### src/rtl/atm_pin_auth_if.sv
// Signal bundle between the ATM PIN controller and the card session:
// card reader, keypad, account lookup, session timer and transaction side.
interface atm_pin_auth_if #(
    parameter int PIN_DIGITS = 4,
    parameter int TRY_W      = 2
);
    logic                    card_in;
    logic                    digit_valid;
    logic [3:0]              digit;
    logic                    enter;
    logic                    cancel;
    logic [4*PIN_DIGITS-1:0] stored_pin;
    logic                    timeout;
    logic                    timer_start;
    logic                    timer_restart;
    logic                    auth_ok;
    logic                    pin_fail;
    logic                    card_eject;
    logic                    card_retained;
    logic [TRY_W-1:0]        attempts_left;

    modport slave (
        input  card_in, digit_valid, digit, enter, cancel, stored_pin, timeout,
        output timer_start, timer_restart, auth_ok, pin_fail, card_eject,
               card_retained, attempts_left
    );

    modport master (
        output card_in, digit_valid, digit, enter, cancel, stored_pin, timeout,
        input  timer_start, timer_restart, auth_ok, pin_fail, card_eject,
               card_retained, attempts_left
    );
endinterface

### src/rtl/atm_pin_auth.sv
// PIN-entry and verification controller: collects keypad digits, checks them
// against the account PIN, drives the session timer and ejects or retains the card.
module atm_pin_auth #(
    parameter int PIN_DIGITS = 4,
    parameter int MAX_TRIES  = 3,
    parameter int TRY_W      = 2
) (
    input  logic           clk,
    input  logic           rst,
    atm_pin_auth_if.slave  bus
);
    localparam int PIN_W = 4 * PIN_DIGITS;
    localparam int CNT_W = $clog2(PIN_DIGITS + 1);

    typedef enum logic [2:0] {
        ST_IDLE   = 3'd0,
        ST_ENTER  = 3'd1,
        ST_CHECK  = 3'd2,
        ST_FAIL   = 3'd3,
        ST_AUTH   = 3'd4,
        ST_EJECT  = 3'd5,
        ST_LOCKED = 3'd6
    } state_t;

    state_t             state_r, state_s;
    logic [PIN_W-1:0]   pin_buf_r, pin_buf_s;
    logic [CNT_W-1:0]   digit_cnt_r, digit_cnt_s;
    logic [TRY_W-1:0]   attempts_r, attempts_s;
    logic               timeout_q_r;
    logic               timeout_ev_s;
    logic               timer_restart_s, pin_fail_s;
    logic               timer_start_r, timer_restart_r, auth_ok_r;
    logic               pin_fail_r, card_eject_r, card_retained_r;

    // A sticky timeout only counts on its rising edge.
    assign timeout_ev_s = bus.timeout & ~timeout_q_r;

    // Next-state, PIN buffer, attempt counter and pulse outputs.
    always_comb begin
        state_s         = state_r;
        pin_buf_s       = pin_buf_r;
        digit_cnt_s     = digit_cnt_r;
        attempts_s      = attempts_r;
        timer_restart_s = 1'b0;
        pin_fail_s      = 1'b0;
        if ((state_r != ST_IDLE) && !bus.card_in) begin
            state_s     = ST_IDLE;
            pin_buf_s   = '0;
            digit_cnt_s = '0;
            attempts_s  = TRY_W'(MAX_TRIES);
        end else begin
            case (state_r)
                ST_IDLE: begin
                    if (bus.card_in) begin
                        state_s         = ST_ENTER;
                        timer_restart_s = 1'b1;
                    end else begin
                        state_s = ST_IDLE;
                    end
                end
                ST_ENTER: begin
                    if (bus.cancel || timeout_ev_s) begin
                        state_s = ST_EJECT;
                    end else if (bus.enter) begin
                        state_s = ST_CHECK;
                    end else if (bus.digit_valid && (bus.digit <= 4'd9) &&
                                 (digit_cnt_r < CNT_W'(PIN_DIGITS))) begin
                        pin_buf_s       = (pin_buf_r << 4) | {{(PIN_W-4){1'b0}}, bus.digit};
                        digit_cnt_s     = digit_cnt_r + CNT_W'(1);
                        timer_restart_s = 1'b1;
                    end else begin
                        state_s = ST_ENTER;
                    end
                end
                ST_CHECK: begin
                    // A short entry never matches, so it costs an attempt.
                    if ((digit_cnt_r == CNT_W'(PIN_DIGITS)) && (pin_buf_r == bus.stored_pin)) begin
                        state_s = ST_AUTH;
                    end else begin
                        attempts_s = attempts_r - TRY_W'(1);
                        if (attempts_s == '0) begin
                            state_s = ST_LOCKED;
                        end else begin
                            state_s         = ST_FAIL;
                            pin_fail_s      = 1'b1;
                            timer_restart_s = 1'b1;
                        end
                    end
                end
                ST_FAIL: begin
                    state_s     = ST_ENTER;
                    pin_buf_s   = '0;
                    digit_cnt_s = '0;
                end
                ST_AUTH: begin
                    if (bus.cancel || timeout_ev_s) begin
                        state_s = ST_EJECT;
                    end else begin
                        state_s = ST_AUTH;
                    end
                end
                ST_EJECT:  state_s = ST_EJECT;
                ST_LOCKED: state_s = ST_LOCKED;
                default: begin
                    state_s     = ST_IDLE;
                    pin_buf_s   = '0;
                    digit_cnt_s = '0;
                    attempts_s  = TRY_W'(MAX_TRIES);
                end
            endcase
        end
    end

    // State, datapath and registered outputs derived from the state being entered.
    always_ff @(posedge clk or negedge rst) begin
        if (!rst) begin
            state_r         <= ST_IDLE;
            pin_buf_r       <= '0;
            digit_cnt_r     <= '0;
            attempts_r      <= TRY_W'(MAX_TRIES);
            timeout_q_r     <= 1'b0;
            timer_start_r   <= 1'b0;
            timer_restart_r <= 1'b0;
            auth_ok_r       <= 1'b0;
            pin_fail_r      <= 1'b0;
            card_eject_r    <= 1'b0;
            card_retained_r <= 1'b0;
        end else begin
            state_r         <= state_s;
            pin_buf_r       <= pin_buf_s;
            digit_cnt_r     <= digit_cnt_s;
            attempts_r      <= attempts_s;
            timeout_q_r     <= bus.timeout;
            timer_start_r   <= (state_s == ST_ENTER) || (state_s == ST_CHECK) ||
                               (state_s == ST_FAIL)  || (state_s == ST_AUTH);
            timer_restart_r <= timer_restart_s;
            auth_ok_r       <= (state_s == ST_AUTH);
            pin_fail_r      <= pin_fail_s;
            card_eject_r    <= (state_s == ST_EJECT);
            card_retained_r <= (state_s == ST_LOCKED);
        end
    end

    assign bus.timer_start   = timer_start_r;
    assign bus.timer_restart = timer_restart_r;
    assign bus.auth_ok       = auth_ok_r;
    assign bus.pin_fail      = pin_fail_r;
    assign bus.card_eject    = card_eject_r;
    assign bus.card_retained = card_retained_r;
    assign bus.attempts_left = attempts_r;
endmodule

### src/flat_wrapper.sv
// flat-port wrapper written by rule: the top's interface ports become plain ports
module atm_pin_auth_flat 
#(
    parameter int PIN_DIGITS = 4,
    parameter int MAX_TRIES  = 3,
    parameter int TRY_W      = 2
)
  (clk, rst, bus_card_in, bus_digit_valid, bus_digit, bus_enter, bus_cancel, bus_stored_pin, bus_timeout, bus_timer_start, bus_timer_restart, bus_auth_ok, bus_pin_fail, bus_card_eject, bus_card_retained, bus_attempts_left);
  atm_pin_auth_if #(.PIN_DIGITS(PIN_DIGITS), .TRY_W(TRY_W)) bus_i ();
  input  logic clk;
  input  logic rst;
  input wire logic [$bits(bus_i.card_in)-1:0] bus_card_in;
  input wire logic [$bits(bus_i.digit_valid)-1:0] bus_digit_valid;
  input wire logic [$bits(bus_i.digit)-1:0] bus_digit;
  input wire logic [$bits(bus_i.enter)-1:0] bus_enter;
  input wire logic [$bits(bus_i.cancel)-1:0] bus_cancel;
  input wire logic [$bits(bus_i.stored_pin)-1:0] bus_stored_pin;
  input wire logic [$bits(bus_i.timeout)-1:0] bus_timeout;
  output wire logic [$bits(bus_i.timer_start)-1:0] bus_timer_start;
  output wire logic [$bits(bus_i.timer_restart)-1:0] bus_timer_restart;
  output wire logic [$bits(bus_i.auth_ok)-1:0] bus_auth_ok;
  output wire logic [$bits(bus_i.pin_fail)-1:0] bus_pin_fail;
  output wire logic [$bits(bus_i.card_eject)-1:0] bus_card_eject;
  output wire logic [$bits(bus_i.card_retained)-1:0] bus_card_retained;
  output wire logic [$bits(bus_i.attempts_left)-1:0] bus_attempts_left;
  assign bus_i.card_in = bus_card_in;
  assign bus_i.digit_valid = bus_digit_valid;
  assign bus_i.digit = bus_digit;
  assign bus_i.enter = bus_enter;
  assign bus_i.cancel = bus_cancel;
  assign bus_i.stored_pin = bus_stored_pin;
  assign bus_i.timeout = bus_timeout;
  assign bus_timer_start = bus_i.timer_start;
  assign bus_timer_restart = bus_i.timer_restart;
  assign bus_auth_ok = bus_i.auth_ok;
  assign bus_pin_fail = bus_i.pin_fail;
  assign bus_card_eject = bus_i.card_eject;
  assign bus_card_retained = bus_i.card_retained;
  assign bus_attempts_left = bus_i.attempts_left;
  atm_pin_auth #(.PIN_DIGITS(PIN_DIGITS), .MAX_TRIES(MAX_TRIES), .TRY_W(TRY_W)) u_core (.clk(clk), .rst(rst), .bus(bus_i));
endmodule
### config.mk
export PLATFORM = asap7
export DESIGN_NAME = atm_pin_auth_flat
export DESIGN_NICKNAME = d
export VERILOG_FILES = /design/src/rtl/atm_pin_auth_if.sv /design/src/rtl/atm_pin_auth.sv /design/src/flat_wrapper.sv
export SDC_FILE = /design/constraint.sdc
export NUM_CORES = 1
export LEC_CHECK = 0
export ABC_AREA = 1
export BUFFER_PORTS_ARGS = -buffer_cell BUFx4_ASAP7_75t_R
export CELL_PAD_IN_SITES_DETAIL_PLACEMENT = 2
export CELL_PAD_IN_SITES_GLOBAL_PLACEMENT = 2
export CORE_ASPECT_RATIO = 1.5
export CORE_MARGIN = 1.5
export CORE_UTILIZATION = 38
export CORNER = BC
export CTS_CLUSTER_DIAMETER = 40
export CTS_CLUSTER_SIZE = 14
export DETAILED_ROUTE_END_ITERATION = 10
export PLACE_DENSITY_LB_ADDON = 0.1
export SLEW_MARGIN = 10
export SYNTH_ARGS = -nofsm -noshare
export SYNTH_HDL_FRONTEND = slang
export SYNTH_SLANG_ARGS = --single-unit
export TNS_END_PERCENT = 30
### constraint.sdc
# times in ps, capacitances in fF
create_clock -name clk -period 220 [get_ports clk]
set_input_delay 22 -clock clk [delete_from_list [all_inputs] [get_ports clk]]
set_output_delay 22 -clock clk [all_outputs]
set_load 1 [all_outputs]
==> metrics, run 1 <==
detailed placer's ending HPWL 523 um; Area after DPL 35.2 um^2; M4 wire length 36 um; status completed; Post-synth top cells 31 x DFFASRHQNx1, 31 x NOR2x1, 25 x INVx1, 12 x OAI22x1, 11 x AO21x1; synthesized cell area 28.7 um^2; synthesis-to-finish area growth 27.1%; critical path class register to register; row cnt 38; Clk pin slew, worst setup/hold paths 21 ps; Die H 13.6 um; fmax 4920 MHz; clk_skew 3.36 ps; die width 10.1 um; Max clock buf depth 2; Synth Area per Inst 0.149 um^2; Reg-to-Reg Start u_core.state_r[2]$_DFF_PN0_; first-pass GRT wire length 1.02 mm; CP Capture Type register; Final Util 0.502; WL M2 201 um; main area contributors after synthesis DFFASRHQNx1 41%, NOR2x1 9.5%, OAI22x1 6.1%; M3 WL 370 um; final hold viol count 0; Seq/Total Area, Yosys 0.410; Setup Viol. Count Final 0; DRT iter0 DRCs 3; ANT nets after route 0; Fin Setup TNS 0 ps; Crit Reg-Reg Endpoint u_core.pin_buf_r[13]$_DFFE_PN0P_; fin crit share 0.924; Yosys top cell by area DFFASRHQNx1; Critical Path RT 252 ps; RSZ-0062 raised after global routing no; final slew viol count 0; vias in the first global route 2013; Tot GR Track Use 0.0607; peak supply drop 4.35 mV; count of different cell masters after synthesis 30; initial core utilization 0.395; smallest hold slack 1.20 ps; CTS tree done; Final nets 296; PD cells 23300 nW/um^2; Clock Sinks 31; largest net degree at the start of global routing 32; Rel. slew slack 0.762; fin area 36.5 um^2; final wirelength 632 um; later-pin clock latency in the skew report 38 ps; Power Total 0.848 mW; vias 1916; average wire per standard cell 1.83 um; static leakage 18.0 nW; R2R cell count 6; Sequential Area 11.8 um^2; fin crit period 203 ps; detailed-route DRC error count 0; via/cell ratio 5.55; Synth top area share 0.410; CP arrival 235 ps; die footprint 138 um^2; synth warn 1; #FFs+latches synth 31; Worst Hold Class input port to asynchronous set/reset pin; routability cong. 0.529; root buf cell BUFx2; worst-path fanout max 12; final-layout fill cell count 504; share of layout cells above drive strength 1 0.327; CTS buffer count 5; GR Overflow Total 0; crit start category register; Inserted Diodes 0; PostCTS Resize Cnt 0; main flop type after synthesis DFFASRHQNx1; area of the multi-input gates 14.7 um^2; io pins 35; Post-Synthesis Cells 193; buffers added on ports 34; r2r setup slk 17 ps; Max-Cap Viols 0; first-pass detailed-route iteration total 3; post-CTS setup buffers 0; H-tree depth 2; core area 72.6 um^2; asr flop ratio synth 1.00; Least-Margin Pin Slew 76.1 ps
through the flow:
stage / worst slack [ps] / cells
6_report: 16.7 / 345
5_1_grt: 11.0 / 345
4_1_cts: 19.4 / 343
3_5_place_dp: 20.9 / 332
3_3_place_gp: 24.6 / 332
2_1_floorplan: 31.0 / 223
worst max path at each step:
stage / start / end / slack [ps]
finish: u_core.state_r[2]$_DFF_PN0_ / u_core.pin_buf_r[13]$_DFFE_PN0P_ / 17
global route: u_core.state_r[2]$_DFF_PN0_ / u_core.pin_buf_r[13]$_DFFE_PN0P_ / 11
CTS: u_core.state_r[2]$_DFF_PN0_ / u_core.bus.timer_start$_DFF_PN0_ / 19
detailed placement: u_core.state_r[2]$_DFF_PN0_ / u_core.bus.timer_start$_DFF_PN0_ / 21
global placement: u_core.state_r[2]$_DFF_PN0_ / u_core.pin_buf_r[7]$_DFFE_PN0P_ / 25
floorplan: u_core.state_r[1]$_DFF_PN0_ / u_core.bus.timer_start$_DFF_PN0_ / 31
layer usage:
metal | vias to the layer above | global-route usage | share of wire
M1 | 739 | - | -
M2 | 1095 | 0.106 | 0.32
M3 | 58 | 0.141 | 0.59
M4 | 24 | 0.0242 | 0.057
M5 | 0 | 0.0216 | 0.038
M6 | 0 | 0 | 0
M7 | - | 0 | 0
power by group:
part	leakage (nW)	total, mW	switching (mW)	internal (mW)
logic	14.1	0.464	0.255	0.209
clock network	0.598	0.155	0.0735	0.0815
registers	3.22	0.229	0.0310	0.198
timing repair:
| item | CTS | global route |
|---|---|---|
| endpoints found under the hold margin | 31 | 2 |
| hold buffers | 4 | 2 |
| setup endpoints to repair | 0 | 0 |
critical path, cell delays in order, from the launching register on:
cell	delay, ps
DFFASRHQNx1	57
AND2x4	26
AO21x2	29
NAND2x2	12
OA21x2	30
BUFx6f	24
OAI22x1	11
layout by cell type, fill, tap and decap left out, drive strengths merged:
cell,count
OR3,2
INV,28
AO21,12
AOI22,2
TIEHI,31
NOR2,32
OAI22,12
AND4,1
OAI21,8
AOI21,2
NAND2,11
NAND3,5
DFFASRHQN,31
OA211,1
AND3,10
XOR2,11
AO22,1
OA21,4
AND2,7
XNOR2,7
BUF,51
final cells by class:
class	count	share of cell area
flip-flops and latches	31	0.322
repair buffers	44	0.118
tie cells	31	0.0372
clock buffers	7	0.0212
well taps	76	0.0608
inverters	28	0.0356
multi-input cells	128	0.404
registers in the layout, summed over array words and instances (netlist names):
| signal | flops |
|---|---|
| u_core.bus.attempts_left | 2 |
| u_core.digit_cnt_r | 3 |
| u_core.state_r | 3 |
| u_core.timeout_q_r | 1 |
| u_core.bus.card_retained | 1 |
| u_core.bus.pin_fail | 1 |
| u_core.pin_buf_r | 16 |
| u_core.bus.timer_restart | 1 |
| u_core.bus.timer_start | 1 |
| u_core.bus.auth_ok | 1 |
| u_core.bus.card_eject | 1 |
logic make-up after synthesis:
| group | synth area share |
|---|---|
| AO/OA/AOI/OAI | 0.172 |
| XOR/XNOR | 0.101 |
| other | 0.00153 |
| flip-flops | 0.410 |
| AND/OR/NAND/NOR | 0.241 |
| buffers and inverters | 0.0747 |
(Power assumes the default switching activity.)
==> run 2, diff against run 1 <==
ABC_AREA = 0   (was 1)
SKIP_CTS_REPAIR_TIMING = 1   (was default)
==> run 2 against run 1 <==
- final cell count down 1.4%
- largest cell class unchanged
- area after synthesis down 8.5%
- power down 2.6%
- final area down 3.3%
- via count unchanged
- sequential cell count unchanged
==> metrics, run 2 <==
Clock Sinks 31 (unchanged); final slew viol count 0 (unchanged); initial core utilization 0.389 (was 0.395); buffers added on ports 34 (unchanged); GR Overflow Total 0 (unchanged); most common cell in the netlist DFFASRHQNx1; final hold viol count 0 (unchanged); Post-Synthesis Cells 180 (was 193); Max-Cap Viols 0 (unchanged); area of the multi-input gates 12.9 um^2 (was 14.7 um^2); #FFs+latches synth 31 (unchanged); M4 wire length 28 um (was 36 um); crit start category register (unchanged); synthesized cell area 26.2 um^2 (was 28.7 um^2); vias in the first global route 2015 (was 2013); clk_skew 3.38 ps (was 3.36 ps); ANT nets after route 0 (unchanged); root buf cell BUFx2 (unchanged); Post-synth top cells 31 x DFFASRHQNx1, 21 x INVx1, 17 x OR3x1, 15 x OAI21x1 (was 31 x DFFASRHQNx1, 31 x NOR2x1, 25 x INVx1, 12 x OAI22x1, 11 x AO21x1); peak supply drop 4.06 mV (was 4.35 mV); fin crit period 217 ps (was 203 ps); Largest Register u_core.pin_buf_r (unchanged); most common cell after layout, fill and taps aside BUFx4 (unchanged); Sequential Area 11.8 um^2 (unchanged); Max clock buf depth 2 (unchanged); CP arrival 242 ps (was 235 ps); routability cong. 0.506 (was 0.529); die footprint 129 um^2 (was 138 um^2); later-pin clock latency in the skew report 38 ps (about the same); max reg flops 16 (unchanged); io pins 35 (unchanged); Critical Path RT 246 ps (was 252 ps); PD cells 23400 nW/um^2 (was 23300 nW/um^2); critical path class register to register (unchanged); fmax 4610 MHz (was 4920 MHz); most frequent cells in the layout 34 x BUFx4, 31 x DFFASRHQNx1, 31 x TIEHIx1, 21 x INVx1 (was 34 x BUFx4, 31 x NOR2x1, 31 x DFFASRHQNx1, 31 x TIEHIx1, 25 x INVx1); synthesis-to-finish area growth 34.4% (was 27.1%); main flop type after synthesis DFFASRHQNx1 (unchanged); Synth top area share 0.448 (was 0.410); worst-path fanout max 5 (was 12); final wirelength 620 um (was 632 um); Worst Hold Class input port to register (was input port to asynchronous set/reset pin); WL M2 211 um (was 201 um); vias 1916 (unchanged); static leakage 19.0 nW (was 18.0 nW); core area 67.4 um^2 (was 72.6 um^2); Setup Viol. Count Final 0 (unchanged); share of layout cells above drive strength 1 0.350 (was 0.327); CTS buffer count 5 (unchanged); Power Total 0.826 mW (was 0.848 mW); detailed-route DRC error count 0 (unchanged); via/cell ratio 5.64 (was 5.55); M3 WL 358 um (was 370 um); Seq/Total Area, Yosys 0.448 (was 0.410); average wire per standard cell 1.82 um (was 1.83 um); DRT iter0 DRCs 46 (was 3); Inserted Diodes 0 (unchanged); smallest hold slack 4.71 ps (was 1.20 ps); H-tree depth 2 (unchanged); Yosys top cell by area DFFASRHQNx1 (unchanged); RSZ-0062 raised after global routing yes (was no); Rel. slew slack 0.792 (was 0.762); Synth Area per Inst 0.146 um^2 (was 0.149 um^2); main area contributors after synthesis DFFASRHQNx1 45%, XNOR2x2 7.9%, OAI21x1 6.7% (was DFFASRHQNx1 41%, NOR2x1 9.5%, OAI22x1 6.1%); Clk pin slew, worst setup/hold paths 22 ps (was 21 ps); detailed placer's ending HPWL 509 um (was 523 um); first-pass detailed-route iteration total 2 (was 3); row cnt 37 (was 38); CTS tree done (unchanged); status completed (unchanged); count of different cell masters after synthesis 28 (was 30); Tot GR Track Use 0.0610 (was 0.0607); synth warn 1 (unchanged); Regs by FF count u_core.pin_buf_r: 16 flops, u_core.digit_cnt_r: 3 flops, u_core.state_r: 3 flops (unchanged); Die H 13.2 um (was 13.6 um); CP Capture Type register (unchanged); first-pass GRT wire length 1.02 mm (about the same); die width 9.78 um (was 10.1 um); final-layout fill cell count 457 (was 504); Final nets 292 (was 296); asr flop ratio synth 1.00 (unchanged); fin crit share 0.985 (was 0.924); Least-Margin Pin Slew 66.7 ps (was 76.1 ps); largest net degree at the start of global routing 32 (unchanged)
[run 2: critical path: stages, from the launching register on]
cell	delay, ps
DFFASRHQNx1	51
XNOR2x1	19
OR4x1	27
OR5x1	39
OR3x1	26
AOI21x1	18
XNOR2x2	24
[run 2: report_power, final]
part           switching (mW)  internal, mW  total, mW
sequential             0.0516         0.211      0.263
combinational           0.193         0.209      0.402
clock                  0.0769        0.0839      0.161
[run 2: stage by stage]
step / util / cell area, um^2 / setup slack, ps / setup TNS, ps / std cells
after global placement: 0.502 / 33.9 / 8.77 / 0 / 325
after floorplan: - / 27.5 / 6.92 / 0 / 210
after CTS: 0.515 / 34.7 / 1.77 / 0 / 333
after detailed placement: 0.502 / 33.9 / 3.78 / 0 / 325
final: 0.523 / 35.3 / 3.27 / 0 / 340
after global routing: 0.523 / 35.3 / -2.32 / -4.14 / 340
[run 2: logic make-up (layout without fill, tap and decap cells)]
| logic type | count (synthesis) | count (layout) | synth area share |
|---|---|---|---|
| AO/OA/AOI/OAI | 42 | 42 | 0.175 |
| buffers and inverters | 29 | 85 | 0.0584 |
| XOR/XNOR | 17 | 17 | 0.106 |
| flip-flops | 31 | 31 | 0.448 |
| AND/OR/NAND/NOR | 60 | 60 | 0.211 |
| other | 1 | 31 | 0.00167 |
[run 2: area by class of cell]
type	count	share of cell area
Clock buffer	7	0.0219
Tie cell	31	0.0385
Timing Repair Buffer	56	0.151
Sequential cell	31	0.333
Multi-Input combinational cell	119	0.366
Inverter	21	0.0261
Tap cell	74	0.0612
Clock inverter	1	0.00207
[run 2: path summary, 6_finish.rpt]
check | start | endpoint | slack [ps] | depth (start not counted)
setup / recovery | u_core.pin_buf_r[2]$_DFFE_PN0P_ | u_core.bus.timer_start$_DFF_PN0_ | 3 | 6
hold / removal | bus_card_in | u_core.bus.pin_fail$_DFF_PN0_ | 5 | 2
setup reg to reg | u_core.pin_buf_r[2]$_DFFE_PN0P_ | u_core.bus.timer_start$_DFF_PN0_ | 3 | 6
hold reg to reg | u_core.pin_buf_r[15]$_DFFE_PN0P_ | u_core.pin_buf_r[15]$_DFFE_PN0P_ | 40 | 1
max in group asynchronous | rst | u_core.pin_buf_r[4]$_DFFE_PN0P_ | 167 | 4
min in group asynchronous | rst | u_core.state_r[0]$_DFF_PN0_ | 13 | 3
[run 2: per-layer routing]
layer,global-route usage,vias up,part of all wire
M1,-,747,-
M2,0.111,1059,0.34
M3,0.143,83,0.58
M4,0.0165,27,0.045
M5,0.0217,0,0.035
M6,0,0,0
M7,0,-,0
==> run 3, diff against run 2 <==
RECOVER_POWER = 100   (was default)
==> run 3 against run 2 <==
- sequential power barely moved
- via count rose by 0.16%
- count of clock-buffer cells in the layout did not move
- die area did not move
- critical path depth did not move
- clock power barely moved
- power fell by 0.21%
- worst setup slack improved by 0.11 ps
- non-clock buffer count did not move
- sequential cell count did not move
- register-to-register slack barely moved
- highest routed layer unchanged
==> metrics, run 3 (synthesis results as in run 2) <==
fin area 35.2 um^2 (was 35.3 um^2); CP cell instances XNOR2x1, OR4x1, OR5x1, OR3x1, AOI21x1, XNOR2x2 (unchanged); worst-path fanout max 5 (unchanged); GR Overflow Total 0 (unchanged); DRT iter0 DRCs 46 (unchanged); crit path max-delay cell type DFFASRHQNx1 (unchanged); ANT nets after route 0 (unchanged); Worst Path Buf+Inv 0 (unchanged); later-pin clock latency in the skew report 38 ps (about the same); max reg flops 16 (unchanged); Tot GR Track Use 0.0610 (unchanged); peak supply drop 4.04 mV (was 4.06 mV); CP arrival 242 ps (about the same); Clk pin slew, worst setup/hold paths 22 ps (about the same); Rel. slew slack 0.700 (was 0.792); fin crit share 0.985 (about the same); routability cong. 0.506 (unchanged); CTS tree done (unchanged); Power Total 0.824 mW (was 0.826 mW); crit start category register (unchanged); clk_skew 3.38 ps (about the same); Area after DPL 33.9 um^2 (unchanged); Max clock buf depth 2 (unchanged); Crit path max-delay family simple AND/OR/NAND/NOR gates (unchanged); Fin Setup TNS 0 ps (unchanged); share of layout cells above drive strength 1 0.350 (unchanged); most common cell after layout, fill and taps aside BUFx4 (unchanged); Final nets 292 (unchanged); detailed placer's ending HPWL 509 um (unchanged); most frequent cells in the layout 33 x BUFx4, 31 x DFFASRHQNx1, 31 x TIEHIx1, 21 x INVx1, 17 x OR3x1 (was 34 x BUFx4, 31 x DFFASRHQNx1, 31 x TIEHIx1, 21 x INVx1); RSZ-0062 raised after global routing yes (unchanged); die footprint 129 um^2 (unchanged); Inserted Diodes 0 (unchanged); vias 1919 (was 1916); first-pass detailed-route iteration total 2 (unchanged); final hold viol count 0 (unchanged); placed cell count 325 (unchanged); average wire per standard cell 1.82 um (unchanged); io pins 35 (unchanged); Setup Viol. Count Final 0 (unchanged); first-pass GRT wire length 1.02 mm (unchanged); static leakage 19.0 nW (about the same); Least-Margin Pin Slew 96.0 ps (was 66.7 ps); final setup margin 3.37 ps (was 3.27 ps); PD cells 23400 nW/um^2 (about the same); buffers added on ports 34 (unchanged); Die H 13.2 um (unchanged); Non-Filler Instances 340 (unchanged); CP Capture Type register (unchanged); largest stage delay on the critical path 51 ps (about the same); Critical Path RT 246 ps (about the same); die width 9.78 um (unchanged); fin crit period 217 ps (about the same); smallest hold slack 4.71 ps (about the same); Largest Register u_core.pin_buf_r (unchanged); initial core utilization 0.389 (unchanged); detailed-route DRC error count 0 (unchanged); final wirelength 620 um (unchanged); row cnt 37 (unchanged); root buf cell BUFx2 (unchanged); H-tree depth 2 (unchanged); critical path class register to register (unchanged); fmax 4620 MHz (was 4610 MHz); vias in the first global route 2015 (unchanged); core area 67.4 um^2 (unchanged); Final Util 0.522 (was 0.523); Post-Place Setup Slack 3.78 ps (unchanged); via/cell ratio 5.64 (about the same); Clock Sinks 31 (unchanged); synthesis-to-finish area growth 34.2% (was 34.4%); Max-Cap Viols 0 (unchanged); final slew viol count 0 (unchanged); Regs by FF count u_core.pin_buf_r: 16 flops, u_core.digit_cnt_r: 3 flops, u_core.state_r: 3 flops (unchanged); Worst Hold Class input port to register (unchanged); status completed (unchanged); largest net degree at the start of global routing 32 (unchanged); CTS buffer count 5 (unchanged)
[run 3: per-layer routing]
| metal | global-route usage | share of wire | vias up | wire length [um] |
|---|---|---|---|---|
| M1 | - | - | 747 | - |
| M2 | 0.111 | 0.34 | 1062 | 211 |
| M3 | 0.143 | 0.58 | 83 | 358 |
| M4 | 0.0165 | 0.045 | 27 | 28 |
| M5 | 0.0217 | 0.035 | 0 | 22 |
| M6 | 0 | 0 | 0 | 0 |
| M7 | 0 | 0 | - | 0 |
[run 3: final timing paths]
path	from	endpoint	slack [ps]	cells after the start
max reg2reg	u_core.pin_buf_r[2]$_DFFE_PN0P_	u_core.bus.timer_start$_DFF_PN0_	3	6
min in group asynchronous	rst	u_core.state_r[0]$_DFF_PN0_	17	3
min	bus_card_in	u_core.bus.pin_fail$_DFF_PN0_	5	2
min reg2reg	u_core.pin_buf_r[15]$_DFFE_PN0P_	u_core.pin_buf_r[15]$_DFFE_PN0P_	40	1
max	u_core.pin_buf_r[2]$_DFFE_PN0P_	u_core.bus.timer_start$_DFF_PN0_	3	6
max in group asynchronous	rst	u_core.pin_buf_r[4]$_DFFE_PN0P_	151	4
[run 3: where the power goes]
group | internal, mW | switching [mW] | leakage [nW] | total (mW)
clock network | 0.0839 | 0.0767 | 0.647 | 0.161
logic | 0.208 | 0.193 | 15.1 | 0.401
registers | 0.211 | 0.0516 | 3.25 | 0.263
total | 0.503 | 0.321 | 19.0 | 0.824
[run 3: worst reg2reg max path: stages (launching register included)]
cell         delay, ps
DFFASRHQNx1         51
XNOR2x1             19
OR4x1               27
OR5x1               39
OR3x1               27
AOI21x1             18
XNOR2x2             25
[run 3: layout make-up]
cell class | count | area (um^2)
clock buffer | 7 | 0.773
clock inverter | 1 | 0.0729
fill | 458 | 32.2
inverter | 21 | 0.919
multi-input combinational | 119 | 12.9
sequential | 31 | 11.8
tap | 74 | 2.16
tie | 31 | 1.36
timing repair buffer | 56 | 5.28
